--- src/rtl/instr_trace_uart_tx.sv ---
// Snapshots CPU state on each retired instruction and streams it as an 8N1 UART frame.
// Optional TRACE_CHECKSUM_EN appends an XOR checksum byte over the bytes following the sync byte.
module instr_trace_uart_tx #(
  parameter int DATA_WIDTH   = 8,
  parameter int ADDR_WIDTH   = 16,
  parameter int CLKS_PER_BIT = 104
) (
  input  logic                  clk,
  input  logic                  reset,
  input  logic                  enable_i,
  input  logic                  instr_complete_i,
  input  logic [ADDR_WIDTH-1:0] pc_i,
  input  logic [DATA_WIDTH-1:0] a_i,
  input  logic [DATA_WIDTH-1:0] b_i,
  input  logic [DATA_WIDTH-1:0] c_i,
  input  logic                  flag_zero_i,
  input  logic                  flag_negative_i,
  input  logic                  flag_carry_i,
  output logic                  uart_tx_o,
  output logic                  busy_o,
  output logic [7:0]            drop_count_o
);

  localparam int SNAP_W = ADDR_WIDTH + 4 * DATA_WIDTH;
  localparam int BAUD_W = (CLKS_PER_BIT > 1) ? $clog2(CLKS_PER_BIT) : 1;
  localparam logic [BAUD_W-1:0] BAUD_LAST = BAUD_W'(CLKS_PER_BIT - 1);
`ifdef TRACE_CHECKSUM_EN
  localparam logic [2:0] LAST_IDX = 3'd7;
`else
  localparam logic [2:0] LAST_IDX = 3'd6;
`endif

  typedef enum logic [2:0] {S_IDLE, S_LOAD, S_START, S_DATA, S_STOP} state_t;

  // Snapshot packing: {pc_hi, pc_lo, A, B, C, flags}, one byte per frame slot after the sync byte.
  function automatic logic [7:0] frame_byte(input logic [SNAP_W-1:0] s, input logic [2:0] idx);
    logic [7:0] b;
    case (idx)
      3'd0: b = 8'hA5;
      3'd1: b = s[47:40];
      3'd2: b = s[39:32];
      3'd3: b = s[31:24];
      3'd4: b = s[23:16];
      3'd5: b = s[15:8];
      3'd6: b = s[7:0];
`ifdef TRACE_CHECKSUM_EN
      3'd7: b = s[47:40] ^ s[39:32] ^ s[31:24] ^ s[23:16] ^ s[15:8] ^ s[7:0];
`endif
      default: b = 8'hFF;
    endcase
    return b;
  endfunction

  state_t              state_q, state_d;
  logic [BAUD_W-1:0]   baud_q, baud_d;
  logic [2:0]          bit_q, bit_d;
  logic [2:0]          idx_q, idx_d;
  logic [SNAP_W-1:0]   frame_q, frame_d;
  logic                pend_vld_q, pend_vld_d;
  logic [SNAP_W-1:0]   pend_q, pend_d;
  logic [7:0]          drop_q, drop_d;
  logic                tx_q, tx_d;
  logic                busy_q, busy_d;
  logic                bit_end;
  logic                capture;
  logic                consume;
  logic [7:0]          cur_byte;

  assign bit_end = (baud_q == BAUD_LAST);
  assign capture = instr_complete_i && enable_i;
  assign consume = (state_q == S_LOAD);

  always_ff @(posedge clk) begin
    if (reset) begin
      state_q    <= S_IDLE;
      baud_q     <= '0;
      bit_q      <= '0;
      idx_q      <= '0;
      pend_vld_q <= 1'b0;
      drop_q     <= '0;
      tx_q       <= 1'b1;
      busy_q     <= 1'b0;
    end else begin
      state_q    <= state_d;
      baud_q     <= baud_d;
      bit_q      <= bit_d;
      idx_q      <= idx_d;
      pend_vld_q <= pend_vld_d;
      drop_q     <= drop_d;
      tx_q       <= tx_d;
      busy_q     <= busy_d;
    end
  end

  always_ff @(posedge clk) begin
    frame_q <= frame_d;
    pend_q  <= pend_d;
  end

  always_comb begin
    state_d = state_q;
    baud_d  = baud_q;
    bit_d   = bit_q;
    idx_d   = idx_q;
    frame_d = frame_q;
    case (state_q)
      S_IDLE: if (pend_vld_q) state_d = S_LOAD;
      S_LOAD: begin
        frame_d = pend_q;
        idx_d   = '0;
        baud_d  = '0;
        bit_d   = '0;
        state_d = S_START;
      end
      S_START: begin
        baud_d = bit_end ? '0 : baud_q + 1'b1;
        if (bit_end) begin
          bit_d   = '0;
          state_d = S_DATA;
        end
      end
      S_DATA: begin
        baud_d = bit_end ? '0 : baud_q + 1'b1;
        if (bit_end) begin
          if (bit_q == 3'd7) state_d = S_STOP;
          else               bit_d   = bit_q + 3'd1;
        end
      end
      S_STOP: begin
        baud_d = bit_end ? '0 : baud_q + 1'b1;
        if (bit_end) begin
          if (idx_q == LAST_IDX) begin
            state_d = pend_vld_q ? S_LOAD : S_IDLE;
          end else begin
            idx_d   = idx_q + 3'd1;
            state_d = S_START;
          end
        end
      end
      default: state_d = S_IDLE;
    endcase
  end

  // A full slot only accepts a new snapshot in the cycle it is being moved into the frame register.
  always_comb begin
    pend_vld_d = pend_vld_q;
    pend_d     = pend_q;
    drop_d     = drop_q;
    if (consume) pend_vld_d = 1'b0;
    if (capture) begin
      if (pend_vld_q && !consume) begin
        if (drop_q != 8'hFF) drop_d = drop_q + 8'd1;
      end else begin
        pend_vld_d = 1'b1;
        pend_d     = {pc_i, a_i, b_i, c_i, 5'b0, flag_negative_i, flag_zero_i, flag_carry_i};
      end
    end
  end

  // Outputs are registered from next-state values so the line changes in step with the FSM.
  always_comb begin
    cur_byte = frame_byte(frame_d, idx_d);
    case (state_d)
      S_START: tx_d = 1'b0;
      S_DATA:  tx_d = cur_byte[bit_d];
      default: tx_d = 1'b1;
    endcase
    busy_d = (state_d != S_IDLE) || pend_vld_d;
  end

  assign uart_tx_o    = tx_q;
  assign busy_o       = busy_q;
  assign drop_count_o = drop_q;

endmodule

--- config.mk ---
export PLATFORM = ihp-sg13g2
export DESIGN_NAME = instr_trace_uart_tx
export DESIGN_NICKNAME = d
export VERILOG_FILES = /design/src/rtl/instr_trace_uart_tx.sv
export SDC_FILE = /design/constraint.sdc
export NUM_CORES = 1
export LEC_CHECK = 0
export BUFFER_PORTS_ARGS = -buffer_cell sg13g2_buf_2
export CAP_MARGIN = 15
export CELL_PAD_IN_SITES_DETAIL_PLACEMENT = 0
export CELL_PAD_IN_SITES_GLOBAL_PLACEMENT = 2
export CORE_AREA = 24 24 179 182
export CTS_CLUSTER_SIZE = 5
export DETAILED_ROUTE_END_ITERATION = 10
export DIE_AREA = 0 0 203 206
export PLACE_DENSITY_LB_ADDON = 0.1
export SYNTH_ARGS = -nofsm -noshare
export SYNTH_HDL_FRONTEND = slang
export SYNTH_SLANG_ARGS = --single-unit
--- constraint.sdc ---
create_clock -name clk -period 1.9 [get_ports clk]
set_clock_uncertainty 0.1 [all_clocks]
set_input_delay 0 -clock clk [delete_from_list [all_inputs] [get_ports clk]]
set_output_delay 0 -clock clk [all_outputs]
set_load 0.01 [all_outputs]
# Yosys cells after proc, flatten, opt, wreduce, memory -nomap -nowiden
# Index checks and enable logic that the tools add are counted.
[word_totals] word_cells=68 inputBits=47 reg_bits=118 output_inout_bits=10
[op_classes] add_sub_neg=4 reduce_logical=11 mux=25 bitwise_logic=1 n_eq_ne=16 magnitude_cmp=1
[ops] op="$pmux W8 S7" n=1
[ops] op="$mux W48" n=1
[ops] op="$mux W3" n=10
[ops] op="$eq A3 B2 Y1 const B" n=6
[ops] op="$eq A3 B3 Y1 const B" n=6
[ops] op="$pmux W3 S5" n=1
[ops] op="$pmux W7 S2" n=1
[ops] op="$pmux W3 S3" n=1
[ops] op="$add A8 B1 Y8 const B" n=1
[ops] op="$ne A8 B8 Y1 const B" n=1
[ops] op="$add A7 B1 Y7 const B" n=1
[ops] op="$eq A7 B7 Y1 const B" n=1
[ops] op="$mux W7" n=1
[ops] op="$add A3 B1 Y3 const B" n=2
[ops] op="$eq A3 B1 Y1 const B" n=2
[ops] op="$logic_not A3 Y1" n=2
[ops] op="$pmux W3 S2" n=1
[ops] op="$mux W1" n=5
[ops] op="$lt A3 B4 Y1 const B" n=1
[ops] op="$bmux W1 S3" n=1
[ops] op="$reduce_and A3 Y1" n=1
[ops] op="$reduce_bool A3 Y1" n=1
[ops] op="$reduce_or A3 Y1" n=1
[ops] op="$logic_and A1 B1 Y1" n=2
[ops] op="other kinds (7)" n=7

# Depth between registers and ports, before layout
# Gate-level depths: netlist of the first run.
[logic_depth] ltp_word=9 ltp_mapped=12 ltp_nobuf=9

# Worst setup path after synthesis of the first run
# OpenSTA, ideal clock, no wires.
[synth_path] kind="register to register" from="register baud_q[0]" to="register tx_q (netlist: uart_tx_o)" t_arrival_ns=1.518 path_slack_ns=0.154 period_less_slack_ns=1.746 path_stages_with_launch=12 setup_time_ns=0.127 n_path_buf=2 required_time_ns=1.673 cell_sequence="dfrbpq_1 nand3_1 nor4_2 buf_8 nand3_1 a221oi_1 buf_4 nand3_1 and4_1 nor4_1 nor4_2 o21ai_1"
[synth_via] elab_chain_len=8 elab_cells_between_ends=23 classes_between="eq/ne (9); mux (13); reduce/logical (1)"
[synth_rtl] item="start, declared" line="55" source="logic [BAUD_W-1:0] baud_q, baud_d;"
[synth_rtl] item="start signal, assigned" line="85" source="baud_q <= baud_d;"
[synth_rtl] item="$eq A7 B7 Y1 (*)" line="69" source="assign bit_end = (baud_q == BAUD_LAST);"
[synth_rtl] item="$mux W3" line="131" source="if (bit_end) begin"
[synth_rtl] item="$pmux W3 S2" line="106" source="case (state_q)"
[synth_rtl] item="$eq A3 B3 Y1, or another cell as far along" line="38" source="case (idx)"
[synth_rtl] item="$pmux W8 S7" line="38"
[synth_rtl] item="$bmux W1 S3" line="165" source="S_DATA: tx_d = cur_byte[bit_d];"
[synth_rtl] item="$mux W1 (implied by the code)" line="165"
[synth_rtl] item="$pmux W1 S2 (*)" line="163" source="case (state_d)"
[synth_rtl] item="end signal, assigned" line="90" source="tx_q <= tx_d;"
[synth_rtl] item="end, declared" line="62" source="logic tx_q, tx_d;"
# Every way passes the cells marked *; elsewhere a longest branch is shown, timed or not. The select of a mux whose other input is x is not followed.
# A chain may end at the register's enable or synchronous reset.

# Worst setup path in the final report of the first run
# Same ends and word-level chain as after synthesis.

==> results.toml, run 1 <==
[cts]
numCtsBuffers = 49
cts_tree = "built"
clockRootBuffer = "buf_8"
cts.clk_slew.worst_paths_ns = 0.03
cts_buffer_depth = 3
clock_latency_ns = 0.37
cts-htree-levels = 5
clock-sinks = 118

[placed_design]
globalplace.congestion = 0.4929
post_dp_cell_area_um2 = 11420
io_buffers = 56
post-dp-hpwl_um = 13930

[route]
drc = 0
ant_nets = 0
wl_per_cell_um = 24.40
drt_iter0_drc = 225
viasPerCell = 5.389
wl_um = 18690
firstDrtPassIters = 4
dr_total_vias = 4128

[sta]
setup_violations = 0
fin_crit_ns = 1.867
fin_hold_ws_ns = 0.006343
fin_crit_sh_pct = 98.25
maxSlewHeadroom_pct = 88.76
max_freq_ghz = 0.5357
drv_fanout = 1
slew_viol_final = 0
rsz0062_at_grt = "yes"
hold_violations = 0
tightestPinTransition_ns = 0.2818

[pwr]
power_uw = 8622
power.density_nw_per_um2 = 623.1
vdd_drop_max_mv = 16.52
leakage_uw = 0.7376

[yosys]
ys_types = 36
ys_ff_latch = 118
syn_avg_cell_area_um2 = 21.94
ys_seq_area_share_pct = 58.69
synthesis.area_um2 = 9850
ys_warn_count = 1
synth_area_leaders = "dfrbpq_1 (59%), mux2_1 (17%), nand2_1 (1.8%), nor2_1 (1.8%), a22oi_1 (1.7%)"
synthTopCellsByCount = "dfrbpq_1 (118), mux2_1 (94), nand2_1 (24), nor2_1 (24), a21oi_1 (17)"
synth-main-ff-cell = "dfrbpq_1"
synth_top_area_share_pct = 58.69
yosysTopAreaCell = "dfrbpq_1"
netlist_instances = 449
synth_most_common_cell = "dfrbpq_1"

[outcome]
status = "finished with violations"
violations = "max-fanout violations"

[global_route]
use_metal2_pct = 14.67
grt.total_usage_pct = 6.170
antenna_found_initial = 0
overflow = 0
gr-usage-metal3_pct = 10.38
grt_pass1_wl_um = 29420
use_metal4_pct = 0.1170
grt_max_degree = 17
grt_pass1_vias = 4602
grt_busiest_layer = "Metal2"

[critical_path]
cp_max_fo = 5
r2r_start = "baud_q[0]"
cp.required_ns = 2.04
crit_type = "register to register"
setup.worst_path.start_class = "register"
worstSetupEndpointType = "register"
critPathArrivalTime_ns = 2.00
startpoint = "baud_q[0]"

[worst_hold_path]
min-delay-start = "enable_i"
hp-class = "primary input to register"

[floorplan]
core_um2 = 23950
tap_cells = 0
initial_utilization_pct = 41.12
dieArea_um2 = 41820
die_h_um = 206
num_io_pins = 57
num_rows = 41
die_x_um = 203

[final_layout]
num_antenna_cells = 0
num-nets-final = 805
area_delta_synth_final_pct = 40.49
fill_cells = 1249
fin_area_um2 = 13840
drive_gt1_share_pct = 17.49

[flow_run]
maxCapViolCount = 0
## where the power goes
part	internal, uW	switching (uW)
clock	2510	975
combinational	476	330
sequential	4190	147
total	7170	1450
## layout make-up
type	instances	area (um2)	area share [%]
Timing Repair Buffer	170	1856	13.41
Sequential cell	118	5781	41.77
Inverter	8	45.36	0.3278
Clock buffer	49	1504	10.87
Tie cell	118	856.4	6.189
Clock inverter	10	54.43	0.3933
Multi-Input combinational cell	293	3741	27.04
## flip-flops by register name (all words and copies together) (netlist names)
name and cells:
baud_q 7, bit_q 3, busy_o 1, drop_count_o 8, frame_q 48, idx_q 3
pend_q 43, pend_vld_q 1, state_q 3, uart_tx_o 1
## cell usage in the layout, fill, tap and decap left out, types with 7 or more instances in the layout
master	n
nand3_1	16
dfrbpq_1	118
nor3_1	7
tiehi	118
mux2_1	94
inv_1	17
xor2_1	7
o21ai_1	12
nor2_1	24
buf_1	52
and2_1	11
nand2_1	22
buf_2	65
buf_8	37
nor2b_1	9
dlygate4sd3_1	46
buf_16	16
a221oi_1	11
a21oi_1	17
a22oi_1	15
## critical path: stages, from the launching register on
cell,delay [ns]
dfrbpq_1,0.18
nand3_1,0.12
buf_1,0.10
nor4_2,0.12
buf_2,0.14
buf_1,0.13
and3_1,0.15
a221oi_1,0.08
o21ai_1,0.11
buf_2,0.14
a22oi_1,0.08
a221oi_1,0.13
nor4_2,0.07
o21ai_1,0.09
## per-layer routing
metal	wire, um	share of wire (%)
Metal2	9767	52
Metal4	389	2.1
Metal3	8535	46
Metal5	0	0
## path summary, 6_finish.rpt
| kind | endpoint | slack (ns) | cells after the start |
|---|---|---|---|
| max | uart_tx_o | 0.03 | 13 |
| min | pend_q[46] | 0.006 | 5 |
| max reg2reg | uart_tx_o | 0.03 | 13 |
| min reg2reg | frame_q[6] | 0.17 | 1 |
## cells by family after synthesis
family / after synthesis / share of synthesized area [%]
DFF: 118 / 58.69
muxes: 94 / 17.32
xor gates and xnor gates: 11 / 1.621
other: 1 / 0.07368
buffers and inverters: 37 / 3.463
and+or+nand+nor: 129 / 12.36
AOI/OAI and AO/OA: 59 / 6.478
## metrics by stage
stage                     util [%]  worst slack, ns  std cells  setup TNS (ns)
after global placement       47.67         -0.07104        652        -0.07104
after global routing         57.77         -0.05332        766        -0.05332
after CTS                    57.42         0.009276        760               0
after floorplan                  -           0.1543        566               0
after detailed placement     47.67         -0.07398        652        -0.07398
final                        57.77          0.03319        766               0
## what timing repair did
item / CTS / global route
pin swaps: 2 / 9
hold endpoints to repair: 66 / 0
setup buffers: 3 / 6
endpoints found under the setup margin: 1 / 2
hold buffers: 46 / 0
gates resized for setup: 1 / 7
Power figures use the tool's default switching activity.
==> inputs of run 2 (changes only) <==
- CORE_AREA: 24 24 179 182 -> 24 24 172 175
- DIE_AREA: 0 0 203 206 -> 0 0 196 199
- TNS_END_PERCENT: not set -> 1
- clock period: 1.9 -> 2.16 ns (I/O delays scaled with it)
==> run 2 against run 1 <==
  * The flow still finishes with violations (max-fanout violations)
  * Sequential power down 12%
  * Via count down 3.6%
  * Combinational power down 13%
  * Die area down 6.7%
  * Wire length down 0.87%
  * Global-route usage up 0.43 points
  * Clock-buffer cell count unchanged
  * Hold slack worse by 0.0011 ns
==> results.toml, run 2 (synthesis results as in run 1) <==
[outcome]
status = "finished with violations"
violations = "max-fanout violations"

[placed_design]
dp.cells = 630
io_buffers = 56
post-dp-hpwl_um = 13720
globalplace.congestion = 0.4970

[flow_run]
maxCapViolCount = 0

[pwr]
pwr-share-clk_pct = 40.4
swShare_pct = 16.98
pwr-share-comb_pct = 9.3
p_switching_uw = 1288
vdd_drop_max_mv = 3.255
seq_power_share_pct = 50.3
power.density_nw_per_um2 = 559.4
internal_power_uw = 6298
leakage_uw = 0.6256

[critical_path]
crit_type = "register to register"
cp.required_ns = 2.30
path_cells = "nand3_1, or4_1, buf_1, nor4_2, a21o_1, a22oi_1, and4_1, nor4_1, nor4_2, o21ai_1"
cpPeakStageDelay_ns = 0.32
path_buf_inv = 1
worstSetupEndpointType = "register"
cp_top_family = "simple AND/OR/NAND/NOR gates"
cp_max_fo = 7
setup.worst_path.start_class = "register"
r2r_slack_ns = 0.17
cp_slowest_cell = "or4_1"
critPathArrivalTime_ns = 2.13
crit_top_cell = "nor4_2"

[cts]
cts_buffer_depth = 3
cts_tree = "built"
cts.clk_slew.worst_paths_ns = 0.02
clock_latency_ns = 0.37
clockRootBuffer = "buf_8"
clock-sinks = 118
numCtsBuffers = 49
cts-htree-levels = 5

[sta]
hold_violations = 0
tns_ns = 0
setup_violations = 0
slew_viol_final = 0
drv_fanout = 1
fin_crit_ns = 1.991
maxSlewHeadroom_pct = 85.44
fin_crit_sh_pct = 92.17
rsz0062_at_grt = "no"
tightestPinTransition_ns = 0.3651
max_freq_ghz = 0.5023

[floorplan]
die_x_um = 196
core_um2 = 21790
num_rows = 39
tap_cells = 0
initial_utilization_pct = 45.20
dieArea_um2 = 39000
die_h_um = 199
num_io_pins = 57

[final_layout]
num-nets-final = 776
top_register = "frame_q"
layout_common_cells = "dfrbpq_1 (118), tiehi (118), mux2_1 (94)"
fill_cells = 1060
area_delta_synth_final_pct = 37.69
largest_reg_flops = 48
final_cells = 737
drive_gt1_share_pct = 16.82
fin_util_pct = 62.23
num_antenna_cells = 0

[route]
viasPerCell = 5.402
ant_nets = 0
firstDrtPassIters = 4
routed.top_layer = "Metal4"
drt_iter0_drc = 149
dr_total_vias = 3981
wl_metal2_um = 9943
wl_metal3_um = 8373
drc = 0
wl_per_cell_um = 25.14
metal4WireLength_um = 213
wl_um = 18530

[global_route]
grt_pass1_vias = 4384
overflow = 0
antenna_found_initial = 0
grt_pass1_wl_um = 29110
grt.total_usage_pct = 6.603
grt_max_degree = 17

[worst_hold_path]
hp-class = "primary input to register"
[run 2: cell count changes in the layout (fill, tap and decap cells not counted)]
cell / delta
nand2_1: +1
buf_2: -7
buf_8: -4
nor4_1: +1
nor4_2: -1
buf_1: -22
nand2_2: -1
buf_4: +4
a21o_2: -1
a21o_1: +1
[run 2: final cells by class]
class	count	area, um2	share of cell area (%)
flip-flops and latches	118	5781	42.62
repair buffers	141	1597	11.77
clock buffers	49	1504	11.09
clock inverters	10	54.43	0.4013
inverters	8	45.36	0.3344
multi-input cells	293	3725	27.46
tie cells	118	856.4	6.314
[run 2: path summary, 6_finish.rpt]
kind	from	to	cells after the start
setup / recovery	baud_q[2]	uart_tx_o	10
hold / removal	enable_i	pend_q[22]	4
setup reg to reg	baud_q[2]	uart_tx_o	10
hold reg to reg	frame_q[6]	frame_q[6]	1
[run 2: power by group through the flow]
stage / combinational (uW) / sequential [uW] / clock (uW)
after floorplan: 485 / 3780 / 0
after global placement: 649 / 3830 / 0
after detailed placement: 654 / 3840 / 0
after CTS: 714 / 3830 / 3110
after global routing: 785 / 3860 / 3250
final: 702 / 3820 / 3070
[run 2: stage by stage]
step                total power (uW)  setup WS, ns  cell area (um2)  hold WS [ns]
floorplan                       4268        0.4143            10700       0.03131
global placement                4480       0.09052            11230       0.05557
detailed placement              4499       0.08091            11230       0.06137
CTS                             7649       0.07818            13540       0.02232
global route                    7898       0.03675            13560       0.02992
finish                          7587        0.1692            13560      0.005238
[run 2: timing repair]
action | 4_1_cts | 5_1_grt
setup buffers | 0 | 2
setup endpoints to repair | 0 | 1
resized for setup | 0 | 1
hold buffers | 46 | 0
endpoints found under the hold margin | 61 | 0
[run 2: routing by layer]
layer	up-vias	global-route usage, %
Metal2	1777	16.27
Metal1	2164	-
Metal3	40	10.72
Metal4	0	0.05730
Metal5	-	0
[run 2: worst min-delay path, cell delays in order]
cell,delay [ns]
buf_2,0.06
nand2_1,0.04
nand2b_1,0.17
mux2_1,0.17
